File: src/rtl/ram_arb_pkg.sv
// ram_arb_pkg
// Purpose : shared constants and the response-tracking record used by the
//           two-port RAM arbiter (ram_s2p_arbiter) and its round-robin
//           sub-arbiter (rr_arbiter).
// Contents:
//   DEF_WORD_WIDTH / DEF_WORD_COUNT / DEF_NUM_REQ : default build geometry
//   MAX_NUM_REQ / IDX_WIDTH                       : widest requester index
//   MAX_WORD_WIDTH                                : widest forwardable word
//   rsp_trk_t                                     : one-cycle read tracking
//                                                   (valid, grant index,
//                                                   bypass flag, bypass data)
package ram_arb_pkg;

    localparam int DEF_WORD_WIDTH = 8;
    localparam int DEF_WORD_COUNT = 256;
    localparam int DEF_NUM_REQ    = 4;

    localparam int MAX_NUM_REQ    = 16;
    localparam int IDX_WIDTH      = 4;
    localparam int MAX_WORD_WIDTH = 64;

    // Sized for the largest legal configuration so the record can live in
    // the package; narrower builds simply use the low bits.
    typedef struct packed {
        logic                      valid;
        logic [IDX_WIDTH-1:0]      idx;
        logic                      byp;
        logic [MAX_WORD_WIDTH-1:0] data;
    } rsp_trk_t;

endpackage

File: src/rtl/rr_arbiter.sv
// rr_arbiter
// Purpose : round-robin arbiter with an internal priority pointer. The
//           search starts at the pointer and wraps modulo N; the first
//           active request wins. After a grant to g the pointer moves to
//           (g+1) mod N, otherwise it holds.
// Ports:
//   clk_i   in  1        clock
//   rstn_i  in  1        async active-low reset (pointer -> 0)
//   req_i   in  N        request vector
//   gnt_o   out N        one-hot grant, or zero
//   gidx_o  out PW       index of the granted requester (0 when none)
//   any_o   out 1        a grant is being issued this cycle
module rr_arbiter #(
    parameter  int N  = 4,
    localparam int PW = (N > 1) ? $clog2(N) : 1
) (
    input  logic          clk_i,
    input  logic          rstn_i,
    input  logic [N-1:0]  req_i,
    output logic [N-1:0]  gnt_o,
    output logic [PW-1:0] gidx_o,
    output logic          any_o
);

    logic [PW-1:0] ptr_q;
    logic [PW-1:0] ptr_d;
    logic [PW-1:0] cand;

    // Priority search from the pointer upward with wrap-around.
    always_comb begin
        gnt_o  = '0;
        gidx_o = '0;
        any_o  = 1'b0;
        cand   = '0;
        for (int i = 0; i < N; i++) begin
            cand = PW'((int'(ptr_q) + i) % N);
            if (!any_o && req_i[cand]) begin
                any_o  = 1'b1;
                gidx_o = cand;
            end
        end
        if (any_o) begin
            gnt_o[gidx_o] = 1'b1;
        end
    end

    // Pointer advances past the winner; explicit wrap keeps non-power-of-two N legal.
    always_comb begin
        ptr_d = ptr_q;
        if (any_o) begin
            ptr_d = (int'(gidx_o) == N - 1) ? '0 : gidx_o + PW'(1);
        end
    end

    always_ff @(posedge clk_i or negedge rstn_i) begin
        if (!rstn_i) begin
            ptr_q <= '0;
        end else begin
            ptr_q <= ptr_d;
        end
    end

endmodule

File: src/rtl/ram_s2p_arbiter.sv
// ram_s2p_arbiter
// Purpose : shares one simple-dual-port RAM (one write port, one read port
//           with 1-cycle read latency) between NUM_REQ requesters. Writes
//           and reads are arbitrated independently by two round-robin
//           arbiters; read responses come back one cycle after acceptance
//           on a one-hot strobe with shared data.
// Optional feature (macro RAM_S2P_ARBITER_BYPASS_EN):
//   when defined, a read accepted together with a write to the same address
//   returns the new write data (registered compare + forwarded data).
//   When undefined, no forwarding exists and such a read returns the old
//   RAM contents.
// Ports:
//   clk_i, rstn_i          clock, async active-low reset
//   wr_valid_i/wr_ready_o  per-requester write handshake (ready one-hot/zero)
//   wr_addr_i/wr_data_i    packed per-requester write address/data
//   rd_valid_i/rd_ready_o  per-requester read handshake (ready one-hot/zero)
//   rd_addr_i              packed per-requester read address
//   rsp_valid_o/rsp_data_o one-hot response strobe, shared response data
//   ram_we_o/ram_waddr_o/ram_wdata_o  RAM write port
//   ram_raddr_o/ram_rdata_i           RAM read port (data one cycle later)
import ram_arb_pkg::*;

module ram_s2p_arbiter #(
    parameter  int WORD_WIDTH = DEF_WORD_WIDTH,
    parameter  int WORD_COUNT = DEF_WORD_COUNT,
    parameter  int NUM_REQ    = DEF_NUM_REQ,
    localparam int ADDR_WIDTH = $clog2(WORD_COUNT),
    localparam int IW         = $clog2(NUM_REQ)
) (
    input  logic                          clk_i,
    input  logic                          rstn_i,
    input  logic [NUM_REQ-1:0]            wr_valid_i,
    output logic [NUM_REQ-1:0]            wr_ready_o,
    input  logic [NUM_REQ*ADDR_WIDTH-1:0] wr_addr_i,
    input  logic [NUM_REQ*WORD_WIDTH-1:0] wr_data_i,
    input  logic [NUM_REQ-1:0]            rd_valid_i,
    output logic [NUM_REQ-1:0]            rd_ready_o,
    input  logic [NUM_REQ*ADDR_WIDTH-1:0] rd_addr_i,
    output logic [NUM_REQ-1:0]            rsp_valid_o,
    output logic [WORD_WIDTH-1:0]         rsp_data_o,
    output logic                          ram_we_o,
    output logic [ADDR_WIDTH-1:0]         ram_waddr_o,
    output logic [WORD_WIDTH-1:0]         ram_wdata_o,
    output logic [ADDR_WIDTH-1:0]         ram_raddr_o,
    input  logic [WORD_WIDTH-1:0]         ram_rdata_i
);

    logic [NUM_REQ-1:0] wr_req;
    logic [NUM_REQ-1:0] rd_req;
    logic [NUM_REQ-1:0] wr_gnt;
    logic [NUM_REQ-1:0] rd_gnt;
    logic [IW-1:0]      wr_gidx;
    logic [IW-1:0]      rd_gidx;
    logic               wr_any;
    logic               rd_any;
    rsp_trk_t           trk_q;
    rsp_trk_t           trk_d;
    logic               unused_trk;

    // Requests are masked while reset is held so no ready can rise then.
    assign wr_req = wr_valid_i & {NUM_REQ{rstn_i}};
    assign rd_req = rd_valid_i & {NUM_REQ{rstn_i}};

    rr_arbiter #(.N(NUM_REQ)) u_wr_arb (
        .clk_i  (clk_i),
        .rstn_i (rstn_i),
        .req_i  (wr_req),
        .gnt_o  (wr_gnt),
        .gidx_o (wr_gidx),
        .any_o  (wr_any)
    );

    rr_arbiter #(.N(NUM_REQ)) u_rd_arb (
        .clk_i  (clk_i),
        .rstn_i (rstn_i),
        .req_i  (rd_req),
        .gnt_o  (rd_gnt),
        .gidx_o (rd_gidx),
        .any_o  (rd_any)
    );

    assign wr_ready_o = wr_gnt;
    assign rd_ready_o = rd_gnt;

    // RAM port muxing: granted requester's fields, zero when idle.
    assign ram_we_o    = wr_any;
    assign ram_waddr_o = wr_any ? wr_addr_i[wr_gidx*ADDR_WIDTH +: ADDR_WIDTH] : '0;
    assign ram_wdata_o = wr_any ? wr_data_i[wr_gidx*WORD_WIDTH +: WORD_WIDTH] : '0;
    assign ram_raddr_o = rd_any ? rd_addr_i[rd_gidx*ADDR_WIDTH +: ADDR_WIDTH] : '0;

    // Capture who was granted a read this cycle; the RAM answers next cycle.
    always_comb begin
        trk_d       = '0;
        trk_d.valid = rd_any;
        trk_d.idx   = IDX_WIDTH'(rd_gidx);
`ifdef RAM_S2P_ARBITER_BYPASS_EN
        trk_d.byp   = rd_any && wr_any && (ram_waddr_o == ram_raddr_o);
        trk_d.data  = MAX_WORD_WIDTH'(ram_wdata_o);
`endif
    end

    always_ff @(posedge clk_i or negedge rstn_i) begin
        if (!rstn_i) begin
            trk_q <= '0;
        end else begin
            trk_q <= trk_d;
        end
    end

    assign rsp_valid_o = trk_q.valid ? (NUM_REQ'(1) << trk_q.idx) : '0;

`ifdef RAM_S2P_ARBITER_BYPASS_EN
    assign rsp_data_o = !trk_q.valid ? '0 :
                        trk_q.byp    ? trk_q.data[WORD_WIDTH-1:0] : ram_rdata_i;
`else
    assign rsp_data_o = trk_q.valid ? ram_rdata_i : '0;
`endif

    // Bits of the shared record that a given build does not consume.
    assign unused_trk = ^{trk_q.byp, trk_q.data};

endmodule
File: config.mk
export PLATFORM = asap7
export DESIGN_NAME = ram_s2p_arbiter
export DESIGN_NICKNAME = d
export VERILOG_FILES = /design/src/rtl/ram_arb_pkg.sv /design/src/rtl/rr_arbiter.sv /design/src/rtl/ram_s2p_arbiter.sv
export SDC_FILE = /design/constraint.sdc
export NUM_CORES = 1
export LEC_CHECK = 0
export BUFFER_PORTS_ARGS = -buffer_cell BUFx2_ASAP7_75t_R
export CORE_AREA = 1 1 9.5 9.7
export CORNER = BC
export CTS_CLUSTER_SIZE = 8
export DETAILED_ROUTE_END_ITERATION = 16
export DIE_AREA = 0 0 10.5 10.7
export MAX_ROUTING_LAYER = M5
export PLACE_DENSITY = 0.78
export REMOVE_ABC_BUFFERS = 1
export SETUP_SLACK_MARGIN = 50.0
export SLEW_MARGIN = 5
export SYNTH_ARGS = -nofsm -noshare
export SYNTH_HDL_FRONTEND = slang
export SYNTH_SLANG_ARGS = --single-unit
File: constraint.sdc
# times in ps, capacitances in fF
create_clock -name clk_i -period 340 [get_ports clk_i]
set_input_delay 34 -clock clk_i [delete_from_list [all_inputs] [get_ports clk_i]]
set_output_delay 34 -clock clk_i [all_outputs]
set_load 1 [all_outputs]
==> impl_metrics.xml, run 1 <==
<?xml version="1.0" encoding="UTF-8"?>
<metrics>
  <group name="status">
    <metric name="status" unit="">finished clean</metric>
  </group>
  <group name="floorplanning">
    <metric name="die_height" unit="um">10.70</metric>
    <metric name="rows" unit="">31</metric>
    <metric name="dieWidth" unit="um">10.50</metric>
    <metric name="core_region_area" unit="sq um">70.51</metric>
    <metric name="floorplan.initialDensity" unit="%">44.91</metric>
    <metric name="ioPinCount" unit="">159</metric>
    <metric name="die_area" unit="sq um">112.4</metric>
  </group>
  <group name="cells_and_area">
    <metric name="areaGrowthSynthToFinish" unit="%">64.04</metric>
    <metric name="antenna-diode-count" unit="">0</metric>
    <metric name="drive_above_1_share" unit="%">66.53</metric>
    <metric name="num-nets-final" unit="">605</metric>
  </group>
  <group name="critical_path">
    <metric name="worstPathArrival" unit="ps">285</metric>
    <metric name="required" unit="ps">306</metric>
    <metric name="cp_top_family" unit="">compound AO/OA/AOI/OAI gates</metric>
    <metric name="timing.critical_path.buf_inv" unit="">4</metric>
    <metric name="critical_path.slowest_cell" unit="">DFFASRHQNx1</metric>
    <metric name="worstSetupEndpointType" unit="">output pin</metric>
    <metric name="critPathMaxStageDelay" unit="ps">49</metric>
    <metric name="timing.critical_path.mode_cell" unit="">BUFx6f</metric>
    <metric name="timing.critical_path.from_type" unit="">register</metric>
    <metric name="critPathKind" unit="">reg -&gt; out</metric>
    <metric name="worstPathCellList" unit="">BUFx6f -&gt; AND2x2 -&gt; AO21x2 -&gt; AO22x1 -&gt; OR3x2 -&gt; BUFx6f -&gt; BUFx12f -&gt; AND4x1 -&gt; AO21x1 -&gt; AO22x2 -&gt; BUFx2</metric>
    <metric name="critical_path.max_fanout" unit="">16</metric>
  </group>
  <group name="logic_synthesis">
    <metric name="ys_top_cells_by_area" unit="">AO21x1 (14%), AND4x1 (11%), DFFASRHQNx1 (8.4%)</metric>
    <metric name="synthesis.yosys.warnings" unit="">1</metric>
    <metric name="synthXorXnorAreaFrac" unit="%">1.565</metric>
    <metric name="asyncSetResetFlopFracSynth" unit="%">100.0</metric>
    <metric name="synth_compound_area_share" unit="%">47.84</metric>
    <metric name="synth_top_cells_by_count" unit="">AO21x1 (50), AND4x1 (35), AND2x2 (27), OA211x2 (21)</metric>
    <metric name="ys_dominant_reg_cell" unit="">DFFASRHQNx1</metric>
    <metric name="synth_seq_area_share" unit="%">8.379</metric>
    <metric name="post-synth-top-count-cell" unit="">AO21x1</metric>
    <metric name="mappedNetlistArea" unit="sq um">31.67</metric>
    <metric name="synth_fa_ha_area_share" unit="%">0</metric>
    <metric name="synth-simple-area-share" unit="%">30.29</metric>
    <metric name="yosysTopAreaCell" unit="">AO21x1</metric>
    <metric name="synth_comb_area_leader" unit="">compound AO/OA/AOI/OAI gates</metric>
    <metric name="post_synth.cell_area_avg" unit="sq um">0.1103</metric>
    <metric name="synth_cells" unit="">287</metric>
    <metric name="netlist-cell-type-count" unit="">40</metric>
    <metric name="synth-seq-cells" unit="">7</metric>
    <metric name="yosysTopAreaCellShare" unit="%">13.81</metric>
  </group>
  <group name="clocking">
    <metric name="clkSinkCount" unit="">7</metric>
    <metric name="ctsLongestPathBuffers" unit="">2</metric>
    <metric name="clock_latency" unit="ps">28</metric>
    <metric name="clk_pin_slew_worst_setup_hold_paths" unit="ps">12</metric>
    <metric name="cts_inserted_buffers" unit="">3</metric>
    <metric name="tritoncts" unit="">built</metric>
    <metric name="root_buffer" unit="">BUFx2</metric>
    <metric name="cts.htree.levels" unit="">1</metric>
  </group>
  <group name="placement">
    <metric name="placement.io_buffers" unit="">158</metric>
    <metric name="pre_cts_slack" unit="ps">21.56</metric>
    <metric name="hpwl" unit="um">814.9</metric>
    <metric name="gp_congestion" unit="">0.5819</metric>
  </group>
  <group name="detailed_routing">
    <metric name="via_count" unit="">4120</metric>
    <metric name="route.m3.wl" unit="um">572</metric>
    <metric name="drt_pre_antenna_iters" unit="">4</metric>
    <metric name="route.final.wire_length" unit="um">1258</metric>
    <metric name="detailedRoute.firstIterationViolations" unit="">98</metric>
    <metric name="m2Wirelength" unit="um">370</metric>
    <metric name="routed_wire_length_per_instance" unit="um">2.279</metric>
    <metric name="detail_route.drc_violations" unit="">0</metric>
    <metric name="antenna_left" unit="">0</metric>
    <metric name="route.m4.wl" unit="um">199</metric>
    <metric name="post_drt_via_cell_ratio" unit="">7.464</metric>
  </group>
  <group name="sta">
    <metric name="finClkSkew" unit="ps">2.057</metric>
    <metric name="final.min_clock_period" unit="ps">318.7</metric>
    <metric name="setup_repair_after_global_routing_missed_its_margin" unit="">true</metric>
    <metric name="post-route-period-util" unit="%">93.74</metric>
    <metric name="final.setup.worst_slack" unit="ps">21.29</metric>
    <metric name="final.setup.tns" unit="ps">0</metric>
    <metric name="setup_violations" unit="">0</metric>
    <metric name="timing_hold_violations_final" unit="">0</metric>
    <metric name="report.final.slew_viol_count" unit="">0</metric>
    <metric name="slew-limit-headroom" unit="%">80.56</metric>
    <metric name="max_clock_freq" unit="MHz">3138</metric>
    <metric name="timing_worst_slew_pin_value" unit="ps">62.22</metric>
  </group>
  <group name="global_routing">
    <metric name="first_global_vias" unit="">3703</metric>
    <metric name="grt_overflow" unit="">0</metric>
    <metric name="grt_util_all_layers" unit="%">15.61</metric>
    <metric name="grt_first_pass_wirelength" unit="um">1761</metric>
    <metric name="grt_start_max_net_pins" unit="">33</metric>
  </group>
  <group name="pwr">
    <metric name="p_per_area" unit="nW/um^2">31160</metric>
    <metric name="worst_ir_drop_on_vdd" unit="mV">6.091</metric>
    <metric name="reported_leakage_power" unit="uW">0.03380</metric>
  </group>
  <group name="worst_hold_path">
    <metric name="min-delay-path-class" unit="">in -&gt; async</metric>
  </group>
  <group name="run">
    <metric name="max-cap-violations" unit="">0</metric>
  </group>
</metrics>
## area by class of cell
class / instances / area, sq um
clock buffer: 4 / 0.2916
fill: 349 / 18.56
inverter: 18 / 0.9477
multi-input combinational: 238 / 27.12
sequential: 7 / 2.654
tap: 62 / 1.808
tie: 7 / 0.3062
timing repair buffer: 216 / 18.82
## worst paths after layout
path | slack [ps] | to | depth (start not counted) | from
min in group clk_i | 44 | trk_q[69] | 3 | rd_valid_i[1]
hold reg to reg | 58 | u_rd_arb.ptr_q[1] | 2 | u_rd_arb.ptr_q[1]
setup reg to reg | 73 | u_wr_arb.ptr_q[1] | 10 | u_wr_arb.ptr_q[0]
hold / removal | 10 | u_wr_arb.ptr_q[0] | 1 | rstn_i
setup / recovery | 21 | ram_waddr_o[0] | 11 | u_wr_arb.ptr_q[0]
max in group asynchronous | 284 | trk_q[66] | 2 | rstn_i
## cell usage in the layout (no fill, tap or decap), types with 2 or more instances in the layout
cell type,n
BUFx2,147
AO21x1,47
BUFx3,46
AND4x1,35
AND2x2,25
BUFx6f,22
OA211x2,21
AO22x2,17
OA21x2,13
INVx1,12
AO221x1,9
NOR2x1,7
DFFASRHQNx1,7
TIEHIx1,7
OAI21x1,6
NAND3x2,6
AOI21x1,5
AO21x2,5
AND3x1,5
NAND2x1,4
AND5x1,4
OR3x1,4
BUFx12f,4
INVx2,3
AND2x4,3
AOI221x1,3
INVx4,2
NOR3x1,2
OR4x1,2
NOR2x2,2
XNOR2x2,2
## per-stage QoR
stage / instances / util (%) / area, sq um / hold WS, ps / power, uW
6_report: 552 / 73.68 / 51.95 / 9.824 / 1619
5_1_grt: 552 / 73.68 / 51.95 / 9.317 / 1663
4_1_cts: 535 / 70.39 / 49.63 / 9.194 / 1463
3_5_place_dp: 495 / 61.62 / 43.45 / 38.90 / 1157
3_3_place_gp: 495 / 61.62 / 43.45 / 38.96 / 1148
2_1_floorplan: 263 / - / 29.07 / 17.10 / 877.3
## layer usage
layer | part of all wire (%) | track usage, % | vias to the layer above
M1 | - | - | 1519
M2 | 29 | 25.07 | 2051
M3 | 45 | 23.07 | 428
M4 | 16 | 4.580 | 122
M5 | 9.1 | 5.927 | 0
M6 | 0 | - | 0
M7 | 0 | - | -
## sequential cells by signal (all words and copies together) (netlist names)
name	flops
u_wr_arb.ptr_q	2
u_rd_arb.ptr_q	2
trk_q	3
## power breakdown
part           internal, uW  switching (uW)
Clock                  15.5            12.4
Sequential             51.2            15.4
Combinational           841             683
Total                   908             711
## logic make-up (layout without fill, tap and decap cells)
kind of cell / Yosys count / after routing
other: 1 / 7
xor gates and xnor gates: 3 / 3
and+or+nand+nor: 96 / 102
DFF: 7 / 7
AOI/OAI and AO/OA: 132 / 133
buffers and inverters: 48 / 238
## what timing repair did
action / in CTS / in global routing
gates cloned: 10 / 5
pin swaps: 14 / 36
resized for setup: 44 / 22
setup buffers: 26 / 12
setup endpoints to repair: 33 / 29
hold buffers: 0 / 0
No activity file was read; power rests on OpenSTA's default activity.
==> run 2, diff against run 1 <==
- CORE_AREA: 1 1 9.5 9.7 -> 1 1 10.8 8.6
- DIE_AREA: 0 0 10.5 10.7 -> 0 0 11.8 9.6
==> impl_metrics.xml, run 2 (synthesis results as in run 1) <==
<?xml version="1.0" encoding="UTF-8"?>
<metrics>
  <group name="global_routing">
    <metric name="grt_util_all_layers" unit="%">13.71</metric>
    <metric name="grt_start_max_net_pins" unit="">33</metric>
    <metric name="first_global_vias" unit="">3411</metric>
    <metric name="grt_overflow" unit="">0</metric>
    <metric name="grt_first_pass_wirelength" unit="um">1589</metric>
  </group>
  <group name="clocking">
    <metric name="clk_pin_slew_worst_setup_hold_paths" unit="ps">12</metric>
    <metric name="cts.htree.levels" unit="">1</metric>
    <metric name="cts_hold_repair.buffers" unit="">0</metric>
    <metric name="clock_latency" unit="ps">28</metric>
    <metric name="clkSinkCount" unit="">7</metric>
    <metric name="ctsLongestPathBuffers" unit="">2</metric>
    <metric name="cts_inserted_buffers" unit="">3</metric>
    <metric name="root_buffer" unit="">BUFx2</metric>
    <metric name="tritoncts" unit="">built</metric>
  </group>
  <group name="sta">
    <metric name="post-route-period-util" unit="%">91.60</metric>
    <metric name="setup_violations" unit="">0</metric>
    <metric name="slew-limit-headroom" unit="%">80.36</metric>
    <metric name="final.setup.worst_slack" unit="ps">28.55</metric>
    <metric name="final.min_clock_period" unit="ps">311.5</metric>
    <metric name="finClkSkew" unit="ps">1.776</metric>
    <metric name="report.final.slew_viol_count" unit="">0</metric>
    <metric name="timing_hold_violations_final" unit="">0</metric>
    <metric name="setup_repair_after_global_routing_missed_its_margin" unit="">true</metric>
    <metric name="max_clock_freq" unit="MHz">3211</metric>
    <metric name="timing_worst_slew_pin_value" unit="ps">62.86</metric>
  </group>
  <group name="detailed_routing">
    <metric name="detail_route.drc_violations" unit="">0</metric>
    <metric name="via_count" unit="">3723</metric>
    <metric name="route.final.wire_length" unit="um">1033</metric>
    <metric name="post_drt_via_cell_ratio" unit="">7.372</metric>
    <metric name="detailedRoute.firstIterationViolations" unit="">69</metric>
    <metric name="drt_pre_antenna_iters" unit="">4</metric>
    <metric name="routed_wire_length_per_instance" unit="um">2.046</metric>
    <metric name="antenna_left" unit="">0</metric>
  </group>
  <group name="cells_and_area">
    <metric name="drive_above_1_share" unit="%">63.19</metric>
    <metric name="n_fill_cell" unit="">401</metric>
    <metric name="num-nets-final" unit="">566</metric>
    <metric name="areaGrowthSynthToFinish" unit="%">45.67</metric>
    <metric name="layout_common_cells" unit="">BUFx2 (154), AO21x1 (47), AND4x1 (35), AND2x2 (26), OA211x2 (21)</metric>
    <metric name="antenna-diode-count" unit="">0</metric>
    <metric name="regMostFlops" unit="">trk_q</metric>
    <metric name="reg_top3" unit="">trk_q x3, u_rd_arb.ptr_q x2, u_wr_arb.ptr_q x2</metric>
    <metric name="final_cell_count_no_fill" unit="">505</metric>
    <metric name="sequential_cell_area" unit="sq um">2.654</metric>
    <metric name="final_area" unit="sq um">46.13</metric>
    <metric name="final_common_cell" unit="">BUFx2</metric>
    <metric name="area_of_combinational_cells_with_multiple_inputs" unit="sq um">25.47</metric>
    <metric name="largest_register_ffs" unit="">3</metric>
  </group>
  <group name="critical_path">
    <metric name="worstPathArrival" unit="ps">277</metric>
    <metric name="worstPathCellList" unit="">BUFx6f -&gt; AND2x2 -&gt; AO21x2 -&gt; AO22x1 -&gt; OR3x2 -&gt; BUFx12f -&gt; AND4x1 -&gt; AO21x1 -&gt; AO22x2 -&gt; BUFx2</metric>
    <metric name="cp_top_family" unit="">compound AO/OA/AOI/OAI gates</metric>
    <metric name="required" unit="ps">306</metric>
    <metric name="worst-path-stages" unit="">10</metric>
    <metric name="critical_path.slowest_cell" unit="">DFFASRHQNx1</metric>
    <metric name="critPathKind" unit="">reg -&gt; out</metric>
    <metric name="timing.critical_path.buf_inv" unit="">3</metric>
    <metric name="critPathLaunch" unit="">u_wr_arb.ptr_q[0]</metric>
    <metric name="timing.critical_path.from_type" unit="">register</metric>
    <metric name="worstSetupEndpointType" unit="">output pin</metric>
    <metric name="critPathMaxStageDelay" unit="ps">42</metric>
    <metric name="crit-reg2reg-launch" unit="">u_wr_arb.ptr_q[0]</metric>
    <metric name="critical_path.max_fanout" unit="">29</metric>
    <metric name="reg2regPathDepth" unit="">9</metric>
  </group>
  <group name="floorplanning">
    <metric name="rows" unit="">27</metric>
    <metric name="floorplan.initialDensity" unit="%">44.45</metric>
    <metric name="core_region_area" unit="sq um">71.25</metric>
    <metric name="ioPinCount" unit="">159</metric>
    <metric name="die_height" unit="um">9.600</metric>
    <metric name="die_area" unit="sq um">113.3</metric>
    <metric name="dieWidth" unit="um">11.80</metric>
  </group>
  <group name="placement">
    <metric name="place_area" unit="sq um">43.27</metric>
    <metric name="dpl.cell_count" unit="">487</metric>
    <metric name="pre_cts_slack" unit="ps">23.74</metric>
    <metric name="placement.io_buffers" unit="">158</metric>
    <metric name="gp_congestion" unit="">0.5691</metric>
    <metric name="hpwl" unit="um">789.7</metric>
  </group>
  <group name="pwr">
    <metric name="p_sw_share" unit="%">45.11</metric>
    <metric name="relative_contribution_of_sequential_cells_to_total_power" unit="%">4.7</metric>
    <metric name="power_report.internal_total" unit="uW">733.3</metric>
    <metric name="power_switching" unit="uW">602.8</metric>
    <metric name="worst_ir_drop_on_vdd" unit="mV">8.674</metric>
    <metric name="reported_leakage_power" unit="uW">0.02813</metric>
    <metric name="combPwrFrac" unit="%">93.3</metric>
    <metric name="power.share.clock" unit="%">2.0</metric>
    <metric name="p_per_area" unit="nW/um^2">28960</metric>
  </group>
  <group name="worst_hold_path">
    <metric name="min-delay-path-class" unit="">in -&gt; async</metric>
  </group>
  <group name="status">
    <metric name="status" unit="">finished clean</metric>
  </group>
  <group name="run">
    <metric name="max-cap-violations" unit="">0</metric>
  </group>
</metrics>
## run 2: routing by layer
metal | track usage [%] | routed length (um) | vias to the layer above
M6 | - | 0 | 0
M2 | 25.06 | 338 | 1815
M3 | 18.23 | 416 | 363
M7 | - | 0 | -
M5 | 5.793 | 113 | 0
M1 | - | - | 1433
M4 | 2.762 | 164 | 112
## run 2: worst paths after layout
path,endpoint,slack (ps)
worst max-delay path,ram_wdata_o[6],29
worst min-delay path,u_wr_arb.ptr_q[0],31
worst max register to register,u_wr_arb.ptr_q[1],93
worst min register to register,u_wr_arb.ptr_q[1],65
max in group asynchronous,trk_q[69],290
min in group clk_i,trk_q[69],44
## run 2: layout make-up
cell class,instances,share of cell area (%)
clock buffer,4,0.6321
tap,54,3.413
inverter,18,2.023
sequential,7,5.752
multi-input combinational,232,55.22
tie,7,0.6637
timing repair buffer,183,32.30
## run 2: power by group through the flow
stage	registers (uW)	logic [uW]	clock network [uW]
after floorplan	88.4	789	0
after global placement	80.2	1070	0
after detailed placement	80.6	1080	0
after CTS	62.8	1230	27.6
after global routing	63.7	1290	29.6
final	62.8	1250	27.1
## run 2: timing repair
action / CTS / global route
gates cloned: 3 / 1
endpoints found under the hold margin: 0 / 0
resized for setup: 37 / 4
pin swaps: 6 / 3
setup buffers: 10 / 0
setup endpoints to repair: 32 / 29
## run 2: metrics by stage
step / utilization, % / hold WS, ps / setup TNS, ps / total power (uW)
floorplan: - / 17.10 / -477.5 / 877.3
global placement: 60.73 / 53.18 / 0 / 1150
detailed placement: 60.73 / 53.37 / 0 / 1159
CTS: 64.54 / 29.71 / 0 / 1321
global route: 64.74 / 30.02 / 0 / 1385
finish: 64.74 / 31.18 / 0 / 1336
